`src/rtl/alu_seq_ctrl_if.sv`:
```
`default_nettype none
// ============================================================================
// Module      : alu_seq_ctrl_if
// Description : Command, ALU-side and response channels of alu_seq_ctrl.
// Revision    : 1.0 - initial release
// ============================================================================
interface alu_seq_ctrl_if #(
    parameter int W = 8
);
    logic         cmd_valid;
    logic         cmd_ready;
    logic [2:0]   cmd_op;
    logic [1:0]   cmd_rd;
    logic [1:0]   cmd_rs1;
    logic [1:0]   cmd_rs2;
    logic         cmd_imm_en;
    logic [W-1:0] cmd_imm;
    logic         cmd_setflags;

    logic [W-1:0] alu_a;
    logic [W-1:0] alu_b;
    logic [2:0]   alu_control;
    logic [W-1:0] alu_out;
    logic         alu_co;
    logic         alu_ovf;
    logic         alu_z;
    logic         alu_n;

    logic         rsp_valid;
    logic         rsp_ready;
    logic [W-1:0] rsp_data;
    logic [3:0]   rsp_flags;

    modport slave (
        input  cmd_valid, cmd_op, cmd_rd, cmd_rs1, cmd_rs2, cmd_imm_en, cmd_imm, cmd_setflags,
        output cmd_ready,
        output alu_a, alu_b, alu_control,
        input  alu_out, alu_co, alu_ovf, alu_z, alu_n,
        output rsp_valid, rsp_data, rsp_flags,
        input  rsp_ready
    );

    modport master (
        output cmd_valid, cmd_op, cmd_rd, cmd_rs1, cmd_rs2, cmd_imm_en, cmd_imm, cmd_setflags,
        input  cmd_ready,
        input  alu_a, alu_b, alu_control,
        output alu_out, alu_co, alu_ovf, alu_z, alu_n,
        input  rsp_valid, rsp_data, rsp_flags,
        output rsp_ready
    );
endinterface
`default_nettype wire

```
`src/rtl/alu_seq_ctrl.sv`:
```
`default_nettype none
// ============================================================================
// Module      : alu_seq_ctrl
// Description : Sequential command front-end with 4-entry register file and
//               NZCV flag register around an external combinational ALU.
// Revision    : 1.0 - initial release
// ============================================================================
module alu_seq_ctrl #(
    parameter int W = 8
) (
    input  wire logic         clk,
    input  wire logic         reset,
    alu_seq_ctrl_if.slave     bus,
    output logic [3:0]        flags,
    input  wire logic [1:0]   dbg_addr,
    output logic [W-1:0]      dbg_data
);

    localparam logic [1:0] c_IDLE   = 2'd0;
    localparam logic [1:0] c_EXEC   = 2'd1;
    localparam logic [1:0] c_RESP   = 2'd2;
    localparam logic [2:0] c_OP_CLR = 3'd5;
    localparam logic [2:0] c_OP_LDI = 3'd7;

    logic [1:0]   r_state;
    logic [1:0]   w_state_next;
    logic [W-1:0] r_regs [4];
    logic [W-1:0] r_alu_a;
    logic [W-1:0] r_alu_b;
    logic [2:0]   r_alu_control;
    logic [1:0]   r_rd;
    logic         r_setflags;
    logic         r_is_ldi;
    logic         r_rsp_valid;
    logic [W-1:0] r_rsp_data;
    logic [3:0]   r_rsp_flags;
    logic [3:0]   r_flags;
    logic         w_accept;
    logic         w_rsp_done;
    logic [W-1:0] w_result;
    logic [3:0]   w_alu_flags;

    assign w_accept    = bus.cmd_valid && (r_state == c_IDLE);
    assign w_rsp_done  = r_rsp_valid && bus.rsp_ready;
    // For LDI the immediate already sits in r_alu_b, so it doubles as the write value.
    assign w_result    = r_is_ldi ? r_alu_b : bus.alu_out;
    assign w_alu_flags = {bus.alu_n, bus.alu_z, bus.alu_co, bus.alu_ovf};

    always_ff @(posedge clk) begin
        if (reset) begin
            r_state <= c_IDLE;
        end else begin
            r_state <= w_state_next;
        end
    end

    always_comb begin
        w_state_next = r_state;
        case (r_state)
            c_IDLE:  if (w_accept)   w_state_next = c_EXEC;
            c_EXEC:                  w_state_next = c_RESP;
            c_RESP:  if (w_rsp_done) w_state_next = c_IDLE;
            default:                 w_state_next = c_IDLE;
        endcase
    end

    always_ff @(posedge clk) begin
        if (reset) begin
            for (int i = 0; i < 4; i++) begin
                r_regs[i] <= '0;
            end
            r_alu_a       <= '0;
            r_alu_b       <= '0;
            r_alu_control <= '0;
            r_rd          <= '0;
            r_setflags    <= 1'b0;
            r_is_ldi      <= 1'b0;
            r_rsp_valid   <= 1'b0;
            r_rsp_data    <= '0;
            r_rsp_flags   <= '0;
            r_flags       <= '0;
        end else begin
            if (w_accept) begin
                r_rd       <= bus.cmd_rd;
                r_setflags <= bus.cmd_setflags;
                if (bus.cmd_op == c_OP_LDI) begin
                    r_is_ldi      <= 1'b1;
                    r_alu_a       <= '0;
                    r_alu_b       <= bus.cmd_imm;
                    r_alu_control <= c_OP_CLR;
                end else begin
                    r_is_ldi      <= 1'b0;
                    r_alu_a       <= r_regs[bus.cmd_rs1];
                    r_alu_b       <= bus.cmd_imm_en ? bus.cmd_imm : r_regs[bus.cmd_rs2];
                    r_alu_control <= bus.cmd_op;
                end
            end
            if (r_state == c_EXEC) begin
                r_regs[r_rd] <= w_result;
                r_rsp_data   <= w_result;
                r_rsp_flags  <= r_is_ldi ? 4'b0000 : w_alu_flags;
                if (r_setflags && !r_is_ldi) begin
                    r_flags <= w_alu_flags;
                end
                r_rsp_valid  <= 1'b1;
            end else if (w_rsp_done) begin
                r_rsp_valid  <= 1'b0;
            end
        end
    end

    assign bus.cmd_ready   = (r_state == c_IDLE);
    assign bus.alu_a       = r_alu_a;
    assign bus.alu_b       = r_alu_b;
    assign bus.alu_control = r_alu_control;
    assign bus.rsp_valid   = r_rsp_valid;
    assign bus.rsp_data    = r_rsp_data;
    assign bus.rsp_flags   = r_rsp_flags;
    assign flags           = r_flags;
    assign dbg_data        = r_regs[dbg_addr];

endmodule
`default_nettype wire

```
`src/flat_wrapper.sv`:
```
// flat-port wrapper written by rule: the top's interface ports become plain ports
module alu_seq_ctrl_flat 
#(
    parameter int W = 8
)
  (clk, reset, flags, dbg_addr, dbg_data, bus_cmd_valid, bus_cmd_op, bus_cmd_rd, bus_cmd_rs1, bus_cmd_rs2, bus_cmd_imm_en, bus_cmd_imm, bus_cmd_setflags, bus_cmd_ready, bus_alu_a, bus_alu_b, bus_alu_control, bus_alu_out, bus_alu_co, bus_alu_ovf, bus_alu_z, bus_alu_n, bus_rsp_valid, bus_rsp_data, bus_rsp_flags, bus_rsp_ready);
  alu_seq_ctrl_if #(.W(W)) bus_i ();
  input  wire logic clk;
  input  wire logic reset;
  output logic [3:0] flags;
  input  wire logic [1:0] dbg_addr;
  output logic [W-1:0] dbg_data;
  input wire logic [$bits(bus_i.cmd_valid)-1:0] bus_cmd_valid;
  input wire logic [$bits(bus_i.cmd_op)-1:0] bus_cmd_op;
  input wire logic [$bits(bus_i.cmd_rd)-1:0] bus_cmd_rd;
  input wire logic [$bits(bus_i.cmd_rs1)-1:0] bus_cmd_rs1;
  input wire logic [$bits(bus_i.cmd_rs2)-1:0] bus_cmd_rs2;
  input wire logic [$bits(bus_i.cmd_imm_en)-1:0] bus_cmd_imm_en;
  input wire logic [$bits(bus_i.cmd_imm)-1:0] bus_cmd_imm;
  input wire logic [$bits(bus_i.cmd_setflags)-1:0] bus_cmd_setflags;
  output wire logic [$bits(bus_i.cmd_ready)-1:0] bus_cmd_ready;
  output wire logic [$bits(bus_i.alu_a)-1:0] bus_alu_a;
  output wire logic [$bits(bus_i.alu_b)-1:0] bus_alu_b;
  output wire logic [$bits(bus_i.alu_control)-1:0] bus_alu_control;
  input wire logic [$bits(bus_i.alu_out)-1:0] bus_alu_out;
  input wire logic [$bits(bus_i.alu_co)-1:0] bus_alu_co;
  input wire logic [$bits(bus_i.alu_ovf)-1:0] bus_alu_ovf;
  input wire logic [$bits(bus_i.alu_z)-1:0] bus_alu_z;
  input wire logic [$bits(bus_i.alu_n)-1:0] bus_alu_n;
  output wire logic [$bits(bus_i.rsp_valid)-1:0] bus_rsp_valid;
  output wire logic [$bits(bus_i.rsp_data)-1:0] bus_rsp_data;
  output wire logic [$bits(bus_i.rsp_flags)-1:0] bus_rsp_flags;
  input wire logic [$bits(bus_i.rsp_ready)-1:0] bus_rsp_ready;
  assign bus_i.cmd_valid = bus_cmd_valid;
  assign bus_i.cmd_op = bus_cmd_op;
  assign bus_i.cmd_rd = bus_cmd_rd;
  assign bus_i.cmd_rs1 = bus_cmd_rs1;
  assign bus_i.cmd_rs2 = bus_cmd_rs2;
  assign bus_i.cmd_imm_en = bus_cmd_imm_en;
  assign bus_i.cmd_imm = bus_cmd_imm;
  assign bus_i.cmd_setflags = bus_cmd_setflags;
  assign bus_cmd_ready = bus_i.cmd_ready;
  assign bus_alu_a = bus_i.alu_a;
  assign bus_alu_b = bus_i.alu_b;
  assign bus_alu_control = bus_i.alu_control;
  assign bus_i.alu_out = bus_alu_out;
  assign bus_i.alu_co = bus_alu_co;
  assign bus_i.alu_ovf = bus_alu_ovf;
  assign bus_i.alu_z = bus_alu_z;
  assign bus_i.alu_n = bus_alu_n;
  assign bus_rsp_valid = bus_i.rsp_valid;
  assign bus_rsp_data = bus_i.rsp_data;
  assign bus_rsp_flags = bus_i.rsp_flags;
  assign bus_i.rsp_ready = bus_rsp_ready;
  alu_seq_ctrl #(.W(W)) u_core (.clk(clk), .reset(reset), .bus(bus_i), .flags(flags), .dbg_addr(dbg_addr), .dbg_data(dbg_data));
endmodule
```
`config.mk`:
```
export PLATFORM = ihp-sg13g2
export DESIGN_NAME = alu_seq_ctrl_flat
export DESIGN_NICKNAME = d
export VERILOG_FILES = /design/src/rtl/alu_seq_ctrl_if.sv /design/src/rtl/alu_seq_ctrl.sv /design/src/flat_wrapper.sv
export SDC_FILE = /design/constraint.sdc
export NUM_CORES = 1
export LEC_CHECK = 0
export ABC_CLOCK_PERIOD_IN_PS = 2910
export BUFFER_PORTS_ARGS = -buffer_cell sg13g2_buf_2
export CORE_ASPECT_RATIO = 0.8
export CORE_MARGIN = 30
export CORE_UTILIZATION = 35
export CTS_CLUSTER_SIZE = 4
export DETAILED_ROUTE_END_ITERATION = 8
export GPL_ROUTABILITY_DRIVEN = 0
export PLACE_DENSITY_LB_ADDON = 0.15
export SLEW_MARGIN = 20
export SYNTH_ARGS = -nofsm -noshare
export SYNTH_HDL_FRONTEND = slang
export SYNTH_SLANG_ARGS = --single-unit
```
`constraint.sdc`:
```
create_clock -name clk -period 2.91 [get_ports clk]
set_clock_uncertainty 0.2 [all_clocks]
set_input_delay 0.1455 -clock clk [delete_from_list [all_inputs] [get_ports clk]]
set_output_delay 0.1455 -clock clk [all_outputs]
set_load 0.03 [all_outputs]
```
=== After elaboration in Yosys (flattened, before gate mapping) ===
Memories as Yosys holds them, arrays and structs flattened.
Index checks and enable logic that the tools add are counted.

* Bits of input ports: 37
* Bits in writable memories: 32
* Register bits after elaboration: 42
* Word-level logic and storage cells: 46
* Output and inout port bits: 45
* Memories: 1

{| class="wikitable"
|+ Memory list
! name !! words !! bits a word !! read ports !! clocked after memory_dff !! wr ports !! line !! RTL
|-
| u_core.r_regs || 4 || 8 || 3 || 0 || 4 || alu_seq_ctrl.sv:27 || <nowiki>logic [W-1:0] r_regs [4];</nowiki>
|}

* Muxes and demuxes: 20
* Reduce and logical (&&, ||, !) cells: 9
* Equality and inequality tests: 5

{| class="wikitable"
|+ Operator list
! kind !! count
|-
| 8-bit two-way mux || 5
|-
| 1-bit two-way mux || 9
|-
| 8-bit OR reduction || 1
|-
| 2-bit two-way mux || 3
|-
| 2-bit one-hot mux with 3 select lines || 1
|-
| 4-bit two-way mux || 1
|-
| 2-bit by 1-bit inequality test with 1-bit output, second input constant || 2
|-
| 2-bit AND reduction || 2
|-
| 3-bit equality test, second input constant || 1
|-
| 1-bit logical AND || 3
|-
| 3-bit two-way mux || 1
|-
| 2-bit by 1-bit equality test with 1-bit output, second input constant || 1
|-
| 2-bit equality test, second input constant || 1
|-
| 2-bit logical NOT || 1
|-
| 2-bit nonzero test || 1
|-
| 1-bit logical NOT || 1
|}

=== Logic depth before layout (Yosys ltp) ===
Gate-level depths: netlist (run 1).

* Depth in word-level cells: 6
* Gate-level depth with buffers: 7
* Mapped depth without buffers: 4

=== Worst setup path after synthesis (run 1) ===
OpenSTA, ideal clock, no wires.

* Kind: register to register
* Start point: register u_core.r_state[1]
* End point: register u_core.r_alu_a[3] (netlist: u_core.bus.alu_a[3])
* Data required time: 2.586 ns
* Path slack: 1.642 ns
* Arrival: 0.944 ns
* Cell stages (with the launch flop): 7
* Buffers on the path: 2
* Clock period less this slack: 1.268 ns
* Path through: dfrbpq_1 -> buf_8 -> nor2_1 -> nand2_1 -> buf_1 -> a22oi_1 -> nor2_1

* Cells in the longest elaborated chain, start to end: 2

{| class="wikitable"
|+ RTL lines
! what !! line !! RTL
|-
| from (decl) || alu_seq_ctrl.sv:25 || <nowiki>logic [1:0] r_state;</nowiki>
|-
| from (signal assigned) || alu_seq_ctrl.sv:51 || <nowiki>r_state <= c_IDLE;</nowiki>
|-
| from (signal assigned) || alu_seq_ctrl.sv:53 || <nowiki>r_state <= w_state_next;</nowiki>
|-
| 2-bit logical NOT || -- ||
|-
| via bus_cmd_ready || flat_wrapper.sv:21 || <nowiki>output wire logic [$bits(bus_i.cmd_ready)-1:0] bus_cmd_ready;</nowiki>
|-
| 1-bit logical AND || alu_seq_ctrl.sv:43 || <nowiki>assign w_accept = bus.cmd_valid && (r_state == c_IDLE);</nowiki>
|-
| to (signal assigned) || alu_seq_ctrl.sv:93 || <nowiki>r_alu_a <= r_regs[bus.cmd_rs1];</nowiki>
|-
| to (decl) || alu_seq_ctrl.sv:28 || <nowiki>logic [W-1:0] r_alu_a;</nowiki>
|}

The timed path passes the listed nets, and every way through them passes these cells.
A chain may end at the register's enable or synchronous reset.

=== Final worst setup path (run 1) ===
* Start point: register u_core.r_state[1]
* End point: register u_core.r_alu_b[1] (netlist: u_core.bus.alu_b[1])

* Cells in the longest elaborated chain, start to end: 2

{| class="wikitable"
|+ RTL lines
! what !! line !! RTL
|-
| 2-bit logical NOT || alu_seq_ctrl.sv:43 ||
|-
| 1-bit logical AND || alu_seq_ctrl.sv:43 ||
|-
| to (signal assigned) || alu_seq_ctrl.sv:89 || <nowiki>r_alu_b <= bus.cmd_imm;</nowiki>
|-
| to (signal assigned) || alu_seq_ctrl.sv:94 || <nowiki>r_alu_b <= bus.cmd_imm_en ? bus.cmd_imm : r_regs[bus.cmd_rs2];</nowiki>
|-
| to (decl) || alu_seq_ctrl.sv:29 || <nowiki>logic [W-1:0] r_alu_b;</nowiki>
|}

No other way between the ends.

==> metrics, run 1 <==
Worst Setup Path Type=flop to flop; initial core utilization=35.7%; flops & latches, synth=74; worst-margin pin slew=0.478 ns; Worst slew margin=80.9%; Metal2 Resource Use GR=13.9%; Area contributors post-synth=sg13g2_dfrbpq_1 (51%), sg13g2_mux4_1 (13%), sg13g2_nand2_1 (6.0%); # H-tree levels=4; setup slack of the most critical reg-to-reg path=0.96 ns; cell count of the worst hold path=4; clock sink count=74; overall overflow remaining after global route=0; Avg Inst Size Synth=18.7 sq um; Layout fillers=1137; max-capacitance violation count=0; library cell with the highest instance count after synthesis=sg13g2_dfrbpq_1; share of the cycle needed by the critical path after routing=66.9%; area of the placeable core=19700 sq um; Setup crit start=u_core.r_state[1]; cell area after synthesis=7040 sq um; failing checks=max-fanout violations; unrepaired setup endpoints after global routing=no; number of vias per cell after detailed routing=5.50; count of inserted antenna diode cells=0; data required time of the critical path=2.89 ns; final non-filler cell area=9570 sq um; Die Outline Area=40800 sq um; count of nets after finishing=617; Max Clock Freq=513 MHz; maximum ir drop on the vdd rail=6760 uV; Synth Instances=376; I/O pin cnt=82; final count of pins violating max slew=0; signed area change from the synthesized netlist to the final layout=35.9%; non-filler cells in the finished layout=584; Well Taps=0; Final Critical Period=1.95 ns; fraction of final layout cells sized beyond drive strength 1=18.0%; first-pass iteration count of the detailed router=4; buffer levels on the longest clock path=2; post-CTS sizing=0; cell area after placement=8220 sq um; summed negative setup slack over all endpoints=0 ns; register clock-pin slew on the reported worst setup and hold paths=0.03 ns; Unique masters post-synth=26; number of nets with antenna violations after detailed routing=0; Metal3 capacity usage during global routing=9.81%; Max Fanout on Critical Path=8; Die Y-Extent=187 microns; Data arrival, critical path=1.93 ns; standard-cell row count=33; cell type with the highest aggregate area in the netlist=sg13g2_dfrbpq_1; Critical path destination=u_core.bus.alu_b[1]; Post-CTS Setup Bufs=0; global route hottest layer=Metal2; CTS tree=done; fraction of post-synthesis cell area in the top cell type by area=51.5%; Metal4 layer usage reported by global route=0%; count of final setup violators=0; initial detailed-routing violation count=99; final-report hold violation count=0; placed instance count=526; pins over their fanout limit=1; chip width=219 microns; Lkg Pwr=692 nW; global-route wire length before repair=25600 microns; cell area power density=303 nW/um^2; Port Buffers=81; Worst Min Path Start=bus_alu_out[1]; Ys Warns=1; CTS Buf Count=17; most instantiated cells after synthesis=sg13g2_dfrbpq_1 (74), sg13g2_nand2_1 (58), sg13g2_nand2b_1 (32), sg13g2_o21ai_1 (32), sg13g2_nor2_1 (31); HPWL after detailed placement=13400 microns; capture instance of the worst register-to-register path=u_core.bus.alu_b[1]; share of the yosys chip area belonging to registers=51.5%; type of origin of the critical path=flop; area occupied by multi-input gates=3030 sq um; number of global-route vias before repair=3464; Tightest Hold Check Type=input pin to flop; final core utilization=48.6%; number of cells traversed by the worst register-to-register path=8; DR WL/cell=29.6 microns; flip-flop cell with the highest count after synthesis=sg13g2_dfrbpq_1; routed vias=3210; post-detailed-routing wire length=17300 microns; cell chosen for the clock root=sg13g2_buf_8; nature of the critical path endpoint=flop; clock latency of the later-clocked register in the worst-skew pair=0.30 ns; launching point of the worst reg2reg path=u_core.r_state[1]; GRT Resource Usage Total=5.80%; run status=finished, violations left; number of antenna violations at the first check in global routing=0; post-detailed-route DRC marker count=0; maximum number of pins on one net before global-route repair=17; sequential cell area=3630 sq um
==> layout by cell type, fill, tap and decap left out, types with 9 or more instances in the layout <==
master,count
sg13g2_dfrbpq_1,74
sg13g2_dlygate4sd3_1,35
sg13g2_buf_1,25
sg13g2_a21oi_1,23
sg13g2_buf_16,16
sg13g2_inv_1,27
sg13g2_tiehi,74
sg13g2_nand2b_1,32
sg13g2_mux4_1,24
sg13g2_o21ai_1,32
sg13g2_nand2_1,58
sg13g2_a22oi_1,9
sg13g2_nor3_1,9
sg13g2_nor2_1,31
sg13g2_buf_2,81
==> through the flow <==
stage	hold slack (ns)	power, mW	setup WS [ns]
after detailed placement	0.0980	1.70	1.38
after CTS	0.0142	2.93	0.996
after global routing	0.0215	3.00	0.807
after floorplan	0.0513	1.62	1.64
after global placement	0.0850	1.70	1.42
final	0.0175	2.90	0.962
==> worst min path at each step <==
| stage | end | slack (ns) |
|---|---|---|
| floorplan | u_core.bus.alu_control[0] | 0.05 |
| global placement | u_core.bus.rsp_flags[2] | 0.09 |
| detailed placement | u_core.flags[2] | 0.1 |
| CTS | u_core.r_regs[2][2] | 0.01 |
| global route | u_core.r_regs[0][7] | 0.02 |
| finish | u_core.r_regs[2][1] | 0.02 |
==> critical path: stages, from the launching register on <==
cell and delay [ns]:
sg13g2_dfrbpq_1 0.27, sg13g2_nor2_1 0.11, sg13g2_nand2_1 0.11, sg13g2_buf_1 0.17, sg13g2_buf_1 0.17, sg13g2_buf_1 0.19
sg13g2_a21oi_1 0.06, sg13g2_a221oi_1 0.14, sg13g2_dlygate4sd3_1 0.41
==> cell families after synthesis <==
| group | share of synthesized area, % |
|---|---|
| other | 0.103 |
| and+or+nand+nor | 17.6 |
| buffers and inverters | 5.44 |
| muxes | 15.0 |
| DFF | 51.5 |
| AOI/OAI and AO/OA | 10.3 |
==> flip-flops by register name, indices dropped and copies added (netlist names) <==
name and count:
u_core.r_state 2, u_core.bus.alu_control 3, u_core.r_is_ldi 1, u_core.bus.rsp_flags 4, u_core.flags 4, u_core.bus.alu_a 8
u_core.r_rd 2, u_core.r_regs 32, u_core.r_setflags 1, u_core.bus.rsp_valid 1, u_core.bus.alu_b 8, u_core.bus.rsp_data 8
==> routing by layer <==
| layer | vias up | routed length, microns |
|---|---|---|
| Metal5 | - | 0 |
| Metal4 | 0 | 56 |
| Metal3 | 14 | 8030 |
| Metal2 | 1470 | 9220 |
| Metal1 | 1726 | - |
==> timing repair <==
action                                  in CTS  in global routing
hold endpoints to repair                    27                  0
hold buffers                                35                  0
endpoints found under the setup margin       0                  0
==> power breakdown <==
| part | internal [mW] | switching [mW] |
|---|---|---|
| clock network | 0.828 | 0.352 |
| registers | 1.43 | 0.0206 |
| logic | 0.135 | 0.139 |
==> cell type report <==
cell class              count  share of cell area [%]
multi-input cells         251                    31.6
flip-flops and latches     74                    37.9
tie cells                  74                    5.61
repair buffers            141                    15.5
clock buffers              17                    7.83
clock inverters             6                   0.341
inverters                  21                    1.19
No activity file was read; power rests on OpenSTA's default activity.
==> run 2: changes to the inputs <==
- ABC_CLOCK_PERIOD_IN_PS: 2910 -> 2000
- clock period: 2.91 -> 2 ns (I/O delays scaled with it)
==> run 2 against run 1 <==
  * The run still ends with max-fanout violations unresolved
  * Die area is the same
  * Via count is essentially flat
  * Worst hold slack is essentially flat
  * Critical path depth shrank 2
  * Register-to-register slack lost 0.68 ns
  * Global-route usage shrank 0.059 points
  * Core utilization grew 0.63 points
  * Clock power grew 46%
  * Critical path type unchanged
  * Critical endpoint is now u_core.bus.alu_b[0]
==> metrics, run 2 (same netlist as run 1, synthesis figures left out) <==
part of the power in combinational logic=9.6% (was 9.4%); Metal4 layer usage reported by global route=0% (unchanged); count of nets after finishing=625 (was 617); Final Critical Period=1.72 ns (was 1.95 ns); HPWL after detailed placement=13200 microns (was 13400 microns); Die Y-Extent=187 microns (unchanged); worst-margin pin slew=0.435 ns (was 0.478 ns); pins over their fanout limit=1 (unchanged); buffer levels on the longest clock path=2 (unchanged); final non-filler cell area=9700 sq um (was 9570 sq um); final count of pins violating max slew=0 (unchanged); placed instance count=527 (was 526); Biggest register=u_core.r_regs (unchanged); maximum ir drop on the vdd rail=27300 uV (was 6760 uV); max-capacitance violation count=0 (unchanged); initial detailed-routing violation count=111 (was 99); Worst Min Path Start=bus_cmd_rs1[1] (was bus_alu_out[1]); cell area power density=437 nW/um^2 (was 303 nW/um^2); number of nets with antenna violations after detailed routing=0 (unchanged); run status=finished, violations left (unchanged); capture instance of the worst register-to-register path=u_core.bus.alu_b[0] (was u_core.bus.alu_b[1]); signed area change from the synthesized netlist to the final layout=37.7% (was 35.9%); Max Fanout on Critical Path=8 (unchanged); flip-flop count of the largest register, all copies and words added=32 (unchanged); launching point of the worst reg2reg path=u_core.r_state[1] (unchanged); global route hottest layer=Metal2 (unchanged); non-filler cells in the finished layout=592 (was 584); CTS Buf Count=17 (unchanged); Port Buffers=81 (unchanged); cell area after placement=8230 sq um (was 8220 sq um); post-detailed-routing wire length=17400 microns (was 17300 microns); post-route worst setup slack=0.278 ns (was 0.962 ns); # H-tree levels=4 (unchanged); share of the cycle needed by the critical path after routing=86.1% (was 66.9%); summed negative setup slack over all endpoints=0 ns (unchanged); data required time of the critical path=1.97 ns (was 2.89 ns); fraction of final layout cells sized beyond drive strength 1=17.9% (was 18.0%); nature of the critical path endpoint=flop (unchanged); count of final setup violators=0 (unchanged); overall overflow remaining after global route=0 (unchanged); Post-CTS Setup Bufs=0 (unchanged); most frequent standard cell in the layout excluding fill and tap cells=sg13g2_buf_2 (unchanged); clock latency of the later-clocked register in the worst-skew pair=0.29 ns (was 0.30 ns); initial core utilization=35.7% (unchanged); post-detailed-route DRC marker count=0 (unchanged); count of inserted antenna diode cells=0 (unchanged); switching share of power=17.7% (was 17.6%); end of the worst hold path=u_core.bus.alu_a[5] (was u_core.r_regs[2][1]); highest-count cells in the layout ignoring fill and taps=sg13g2_buf_2 (82), sg13g2_dfrbpq_1 (74), sg13g2_tiehi (74), sg13g2_nand2_1 (58), sg13g2_dlygate4sd3_1 (42) (was sg13g2_buf_2 (81), sg13g2_dfrbpq_1 (74), sg13g2_tiehi (74), sg13g2_nand2_1 (58), sg13g2_dlygate4sd3_1 (35)); Setup WS pre-CTS=0.543 ns (was 1.38 ns); clock sink count=74 (unchanged); Layout fillers=1135 (was 1137); chip width=219 microns (unchanged); Well Taps=0 (unchanged); Clk pwr share=40.6% (was 40.7%); Max Clock Freq=581 MHz (was 513 MHz); number of cells traversed by the worst register-to-register path=6 (was 8); DR WL/cell=29.4 microns (was 29.6 microns); area of the placeable core=19700 sq um (unchanged); I/O pin cnt=82 (unchanged); part of the total power dissipated in sequential elements=49.8% (was 49.9%); number of global-route vias before repair=3394 (was 3464); switching pwr=748 uW (was 511 uW); setup slack of the most critical reg-to-reg path=0.28 ns (was 0.96 ns); cell count of the worst hold path=4 (unchanged); cell-internal power=3.48 mW (was 2.39 mW); Worst Setup Path Type=flop to flop (unchanged); maximum number of pins on one net before global-route repair=17 (unchanged); Tightest Hold Check Type=input pin to flop (unchanged); CTS tree=done (unchanged); cell chosen for the clock root=sg13g2_buf_8 (unchanged); routed vias=3212 (was 3210); standard-cell row count=33 (unchanged); Worst slew margin=82.7% (was 80.9%); Metal3 capacity usage during global routing=9.41% (was 9.81%); register clock-pin slew on the reported worst setup and hold paths=0.03 ns (about the same); type of origin of the critical path=flop (unchanged); first-pass iteration count of the detailed router=4 (unchanged); GRT Resource Usage Total=5.74% (was 5.80%); global-route wire length before repair=25500 microns (was 25600 microns); unrepaired setup endpoints after global routing=no (unchanged); number of antenna violations at the first check in global routing=0 (unchanged); Die Outline Area=40800 sq um (unchanged); Data arrival, critical path=1.70 ns (was 1.93 ns); failing checks=max-fanout violations (unchanged); final-report hold violation count=0 (unchanged); Metal2 Resource Use GR=14.1% (was 13.9%); Lkg Pwr=688 nW (was 692 nW); number of vias per cell after detailed routing=5.43 (was 5.50)
[run 2: power groups by stage]
stage               Sequential, mW  Combinational [mW]  Clock [mW]
floorplan                     2.15               0.212           0
CTS                           2.11               0.407        1.75
global placement              2.12               0.346           0
global route                  2.11               0.440        1.81
finish                        2.11               0.405        1.72
detailed placement            2.13               0.347           0
[run 2: timing repair]
action                                  4_1_cts  5_1_grt
endpoints found under the setup margin        0        0
resized for setup                             0        0
endpoints found under the hold margin        64        0
hold buffers                                 42        0
[run 2: per-layer routing]
layer   part of all wire, %  vias to the layer above  wire, microns
Metal1                    -                     1741              -
Metal2                   54                     1445           9360
Metal3                   45                       26           7900
Metal4                 0.97                        0            169
Metal5                    0                        -              0
[run 2: through the flow]
| step | hold slack [ns] | utilization (%) | power [mW] |
|---|---|---|---|
| floorplan | 0.00576 | - | 2.36 |
| global placement | 0.0630 | 41.8 | 2.47 |
| detailed placement | 0.0661 | 41.8 | 2.47 |
| CTS | 0.00500 | 49.2 | 4.27 |
| global route | 0.00612 | 49.2 | 4.36 |
| finish | 0.0174 | 49.2 | 4.23 |
[run 2: worst max path at each step]
stage / start / endpoint / depth (start not counted)
6_report: u_core.r_state[1] / u_core.bus.alu_b[0] / 6
5_1_grt: u_core.r_state[1] / u_core.bus.alu_b[4] / 6
4_1_cts: u_core.r_state[1] / u_core.bus.alu_b[3] / 6
3_5_place_dp: u_core.r_state[0] / u_core.r_regs[0][0] / 5
3_3_place_gp: u_core.r_state[0] / u_core.r_regs[0][3] / 5
2_1_floorplan: u_core.r_state[1] / u_core.bus.alu_a[3] / 6
[run 2: critical path: stages (launching register included)]
cell	delay (ns)
sg13g2_dfrbpq_1	0.24
sg13g2_nor2_1	0.15
sg13g2_nand2_1	0.23
sg13g2_buf_1	0.20
sg13g2_a21oi_1	0.10
sg13g2_a221oi_1	0.08
sg13g2_dlygate4sd3_1	0.40
[run 2: cell type report]
type                    instances  area [sq um]  share of cell area, %
flip-flops and latches         74          3630                   37.4
multi-input cells             251          3030                   31.2
repair buffers                149          1610                   16.6
clock buffers                  17           749                   7.73
tie cells                      74           537                   5.54
inverters                      21           114                   1.18
clock inverters                 6          32.7                  0.337
==> run 3: changes to the inputs <==
- PLACE_DENSITY: not set -> 0.54
- PLACE_DENSITY_LB_ADDON: 0.15 -> not set
- SKIP_LAST_GASP: not set -> 1
==> run 3 against run 2 <==
  * The run still ends with max-fanout violations unresolved
  * Fmax is 3.9% lower
  * Worst hold slack got worse by 0.0094 ns
  * Critical path depth grew 2
  * Critical path type is now input pin to flop
  * Highest routed layer unchanged
==> metrics, run 3 (same netlist as run 1, synthesis figures left out) <==
nature of the critical path endpoint=flop (unchanged); type of origin of the critical path=input pin (was flop); summed negative setup slack over all endpoints=0 ns (unchanged); final count of pins violating max slew=0 (unchanged); GRT Resource Usage Total=5.77% (was 5.74%); cell area power density=437 nW/um^2 (about the same); data required time of the critical path=1.97 ns (about the same); count of inserted antenna diode cells=0 (unchanged); # H-tree levels=4 (unchanged); Data arrival, critical path=1.76 ns (was 1.70 ns); CTS tree=done (unchanged); HPWL after detailed placement=13200 microns (about the same); global-route wire length before repair=25700 microns (was 25500 microns); overall overflow remaining after global route=0 (unchanged); Die Outline Area=40800 sq um (unchanged); cell with the most instances on the worst path=sg13g2_buf_1; DR WL/cell=29.2 microns (was 29.4 microns); post-route worst setup slack=0.207 ns (was 0.278 ns); number of global-route vias before repair=3524 (was 3394); clock latency of the later-clocked register in the worst-skew pair=0.30 ns (was 0.29 ns); fraction of final layout cells sized beyond drive strength 1=17.8% (was 17.9%); number of antenna violations at the first check in global routing=0 (unchanged); Max Fanout on Critical Path=8 (unchanged); area occupied by multi-input gates=3030 sq um (unchanged); final-report hold violation count=0 (unchanged); count of nets after finishing=624 (was 625); first-pass iteration count of the detailed router=4 (unchanged); most frequent standard cell in the layout excluding fill and tap cells=sg13g2_buf_2 (unchanged); chip width=219 microns (unchanged); share of the cycle needed by the critical path after routing=89.7% (was 86.1%); highest-count cells in the layout ignoring fill and taps=sg13g2_buf_2 (81), sg13g2_dfrbpq_1 (74), sg13g2_tiehi (74), sg13g2_nand2_1 (58), sg13g2_dlygate4sd3_1 (41) (was sg13g2_buf_2 (82), sg13g2_dfrbpq_1 (74), sg13g2_tiehi (74), sg13g2_nand2_1 (58), sg13g2_dlygate4sd3_1 (42)); number of nets with antenna violations after detailed routing=0 (unchanged); Max Clock Freq=558 MHz (was 581 MHz); initial core utilization=35.7% (unchanged); unrepaired setup endpoints after global routing=no (unchanged); Lkg Pwr=684 nW (was 688 nW); max-capacitance violation count=0 (unchanged); buffer levels on the longest clock path=2 (unchanged); Die Y-Extent=187 microns (unchanged); final hold slack=0.00801 ns (was 0.0174 ns); failing checks=max-fanout violations (unchanged); worst path bufs/invs=7 (was 2); maximum ir drop on the vdd rail=8250 uV (was 27300 uV); Metal3 wirelength from detailed routing=8090 microns (was 7900 microns); Worst Setup Path Type=input pin to flop (was flop to flop); post-detailed-routing wire length=17300 microns (was 17400 microns); cell with the largest stage delay on the worst path=sg13g2_dlygate4sd3_1 (unchanged); initial detailed-routing violation count=93 (was 111); sequential cell area=3630 sq um (unchanged); Tightest Hold Check Type=input pin to flop (unchanged); clock sink count=74 (unchanged); Worst slew margin=83.9% (was 82.7%); Biggest register=u_core.r_regs (unchanged); cell chosen for the clock root=sg13g2_buf_8 (unchanged); maximum number of pins on one net before global-route repair=17 (unchanged); post-detailed-route DRC marker count=0 (unchanged); register clock-pin slew on the reported worst setup and hold paths=0.03 ns (about the same); Final Critical Period=1.79 ns (was 1.72 ns); largest delay contributor family on the critical path=buffers and inverters (unchanged); signed area change from the synthesized netlist to the final layout=37.4% (was 37.7%); I/O pin cnt=82 (unchanged); Setup WS pre-CTS=0.536 ns (was 0.543 ns); Metal4 Wirelength=292 microns (was 169 microns); cells along the critical path=dlygate4sd3_1, buf_2, buf_1, buf_1, buf_1, buf_1, a221oi_1, dlygate4sd3_1 (was nor2_1, nand2_1, buf_1, a21oi_1, a221oi_1, dlygate4sd3_1); Metal2 Routed Length=8880 microns (was 9360 microns); worst-margin pin slew=0.403 ns (was 0.435 ns); delay contributed by the slowest stage of the critical path=0.42 ns (was 0.40 ns); area of the placeable core=19700 sq um (unchanged); run status=finished, violations left (unchanged); number of vias per cell after detailed routing=5.54 (was 5.43); Port Buffers=81 (unchanged); flip-flop count of the largest register, all copies and words added=32 (unchanged); Layout fillers=1150 (was 1135); Post-CTS Setup Bufs=0 (unchanged); pins over their fanout limit=1 (unchanged); routed vias=3273 (was 3212); standard-cell row count=33 (unchanged); Well Taps=0 (unchanged); count of final setup violators=0 (unchanged); CTS Buf Count=17 (unchanged)
run 3: cell types whose count changed in the layout (fill, tap and decap cells not counted):
cell	before	now
sg13g2_buf_2	82	81
sg13g2_dlygate4sd3_1	42	41
sg13g2_buf_1	25	26
run 3: worst paths after layout:
path	to	cells past startpoint	start	slack, ns
worst max register to register	u_core.bus.alu_control[1]	7	u_core.r_state[1]	0.25
worst min-delay path	u_core.r_regs[1][4]	4	bus_alu_out[4]	0.008
worst min register to register	u_core.bus.rsp_flags[1]	2	u_core.bus.rsp_flags[1]	0.09
worst max-delay path	u_core.bus.alu_b[1]	8	reset	0.21
run 3: what timing repair did:
item / 4_1_cts / 5_1_grt
hold buffers: 41 / 0
endpoints found under the setup margin: 0 / 0
endpoints found under the hold margin: 52 / 0
gates resized for setup: 0 / 0
run 3: worst register-to-register path, stage delays in order (launching register included):
cell	delay, ns
sg13g2_dfrbpq_1	0.26
sg13g2_nor2_1	0.14
sg13g2_nand2_1	0.22
sg13g2_buf_1	0.17
sg13g2_buf_1	0.15
sg13g2_a22oi_1	0.10
sg13g2_dlygate4sd3_1	0.38
sg13g2_nor2_1	0.03
run 3: through the flow:
step,cell area [sq um],utilization (%),instances,power [mW]
floorplan,7570,-,449,2.36
global placement,8230,41.8,527,2.47
detailed placement,8230,41.8,527,2.47
CTS,9680,49.1,591,4.25
global route,9680,49.1,591,4.36
finish,9680,49.1,591,4.22
run 3: power breakdown:
| group | switching [mW] | internal, mW |
|---|---|---|
| Clock | 0.504 | 1.20 |
| Combinational | 0.206 | 0.202 |
| Sequential | 0.0294 | 2.08 |
run 3: area by class of cell:
cell class                 count  share of cell area, %
tie                           74                   5.55
timing repair buffer         148                   16.5
clock buffer                  17                   7.74
multi-input combinational    251                   31.3
sequential                    74                   37.5
inverter                      21                   1.18
clock inverter                 6                  0.337
run 3: routing by layer:
metal	vias up	part of all wire [%]	global-route usage (%)
Metal5	-	0	0
Metal4	0	1.7	0
Metal2	1491	51	13.3
Metal3	41	47	10.1
Metal1	1741	-	-
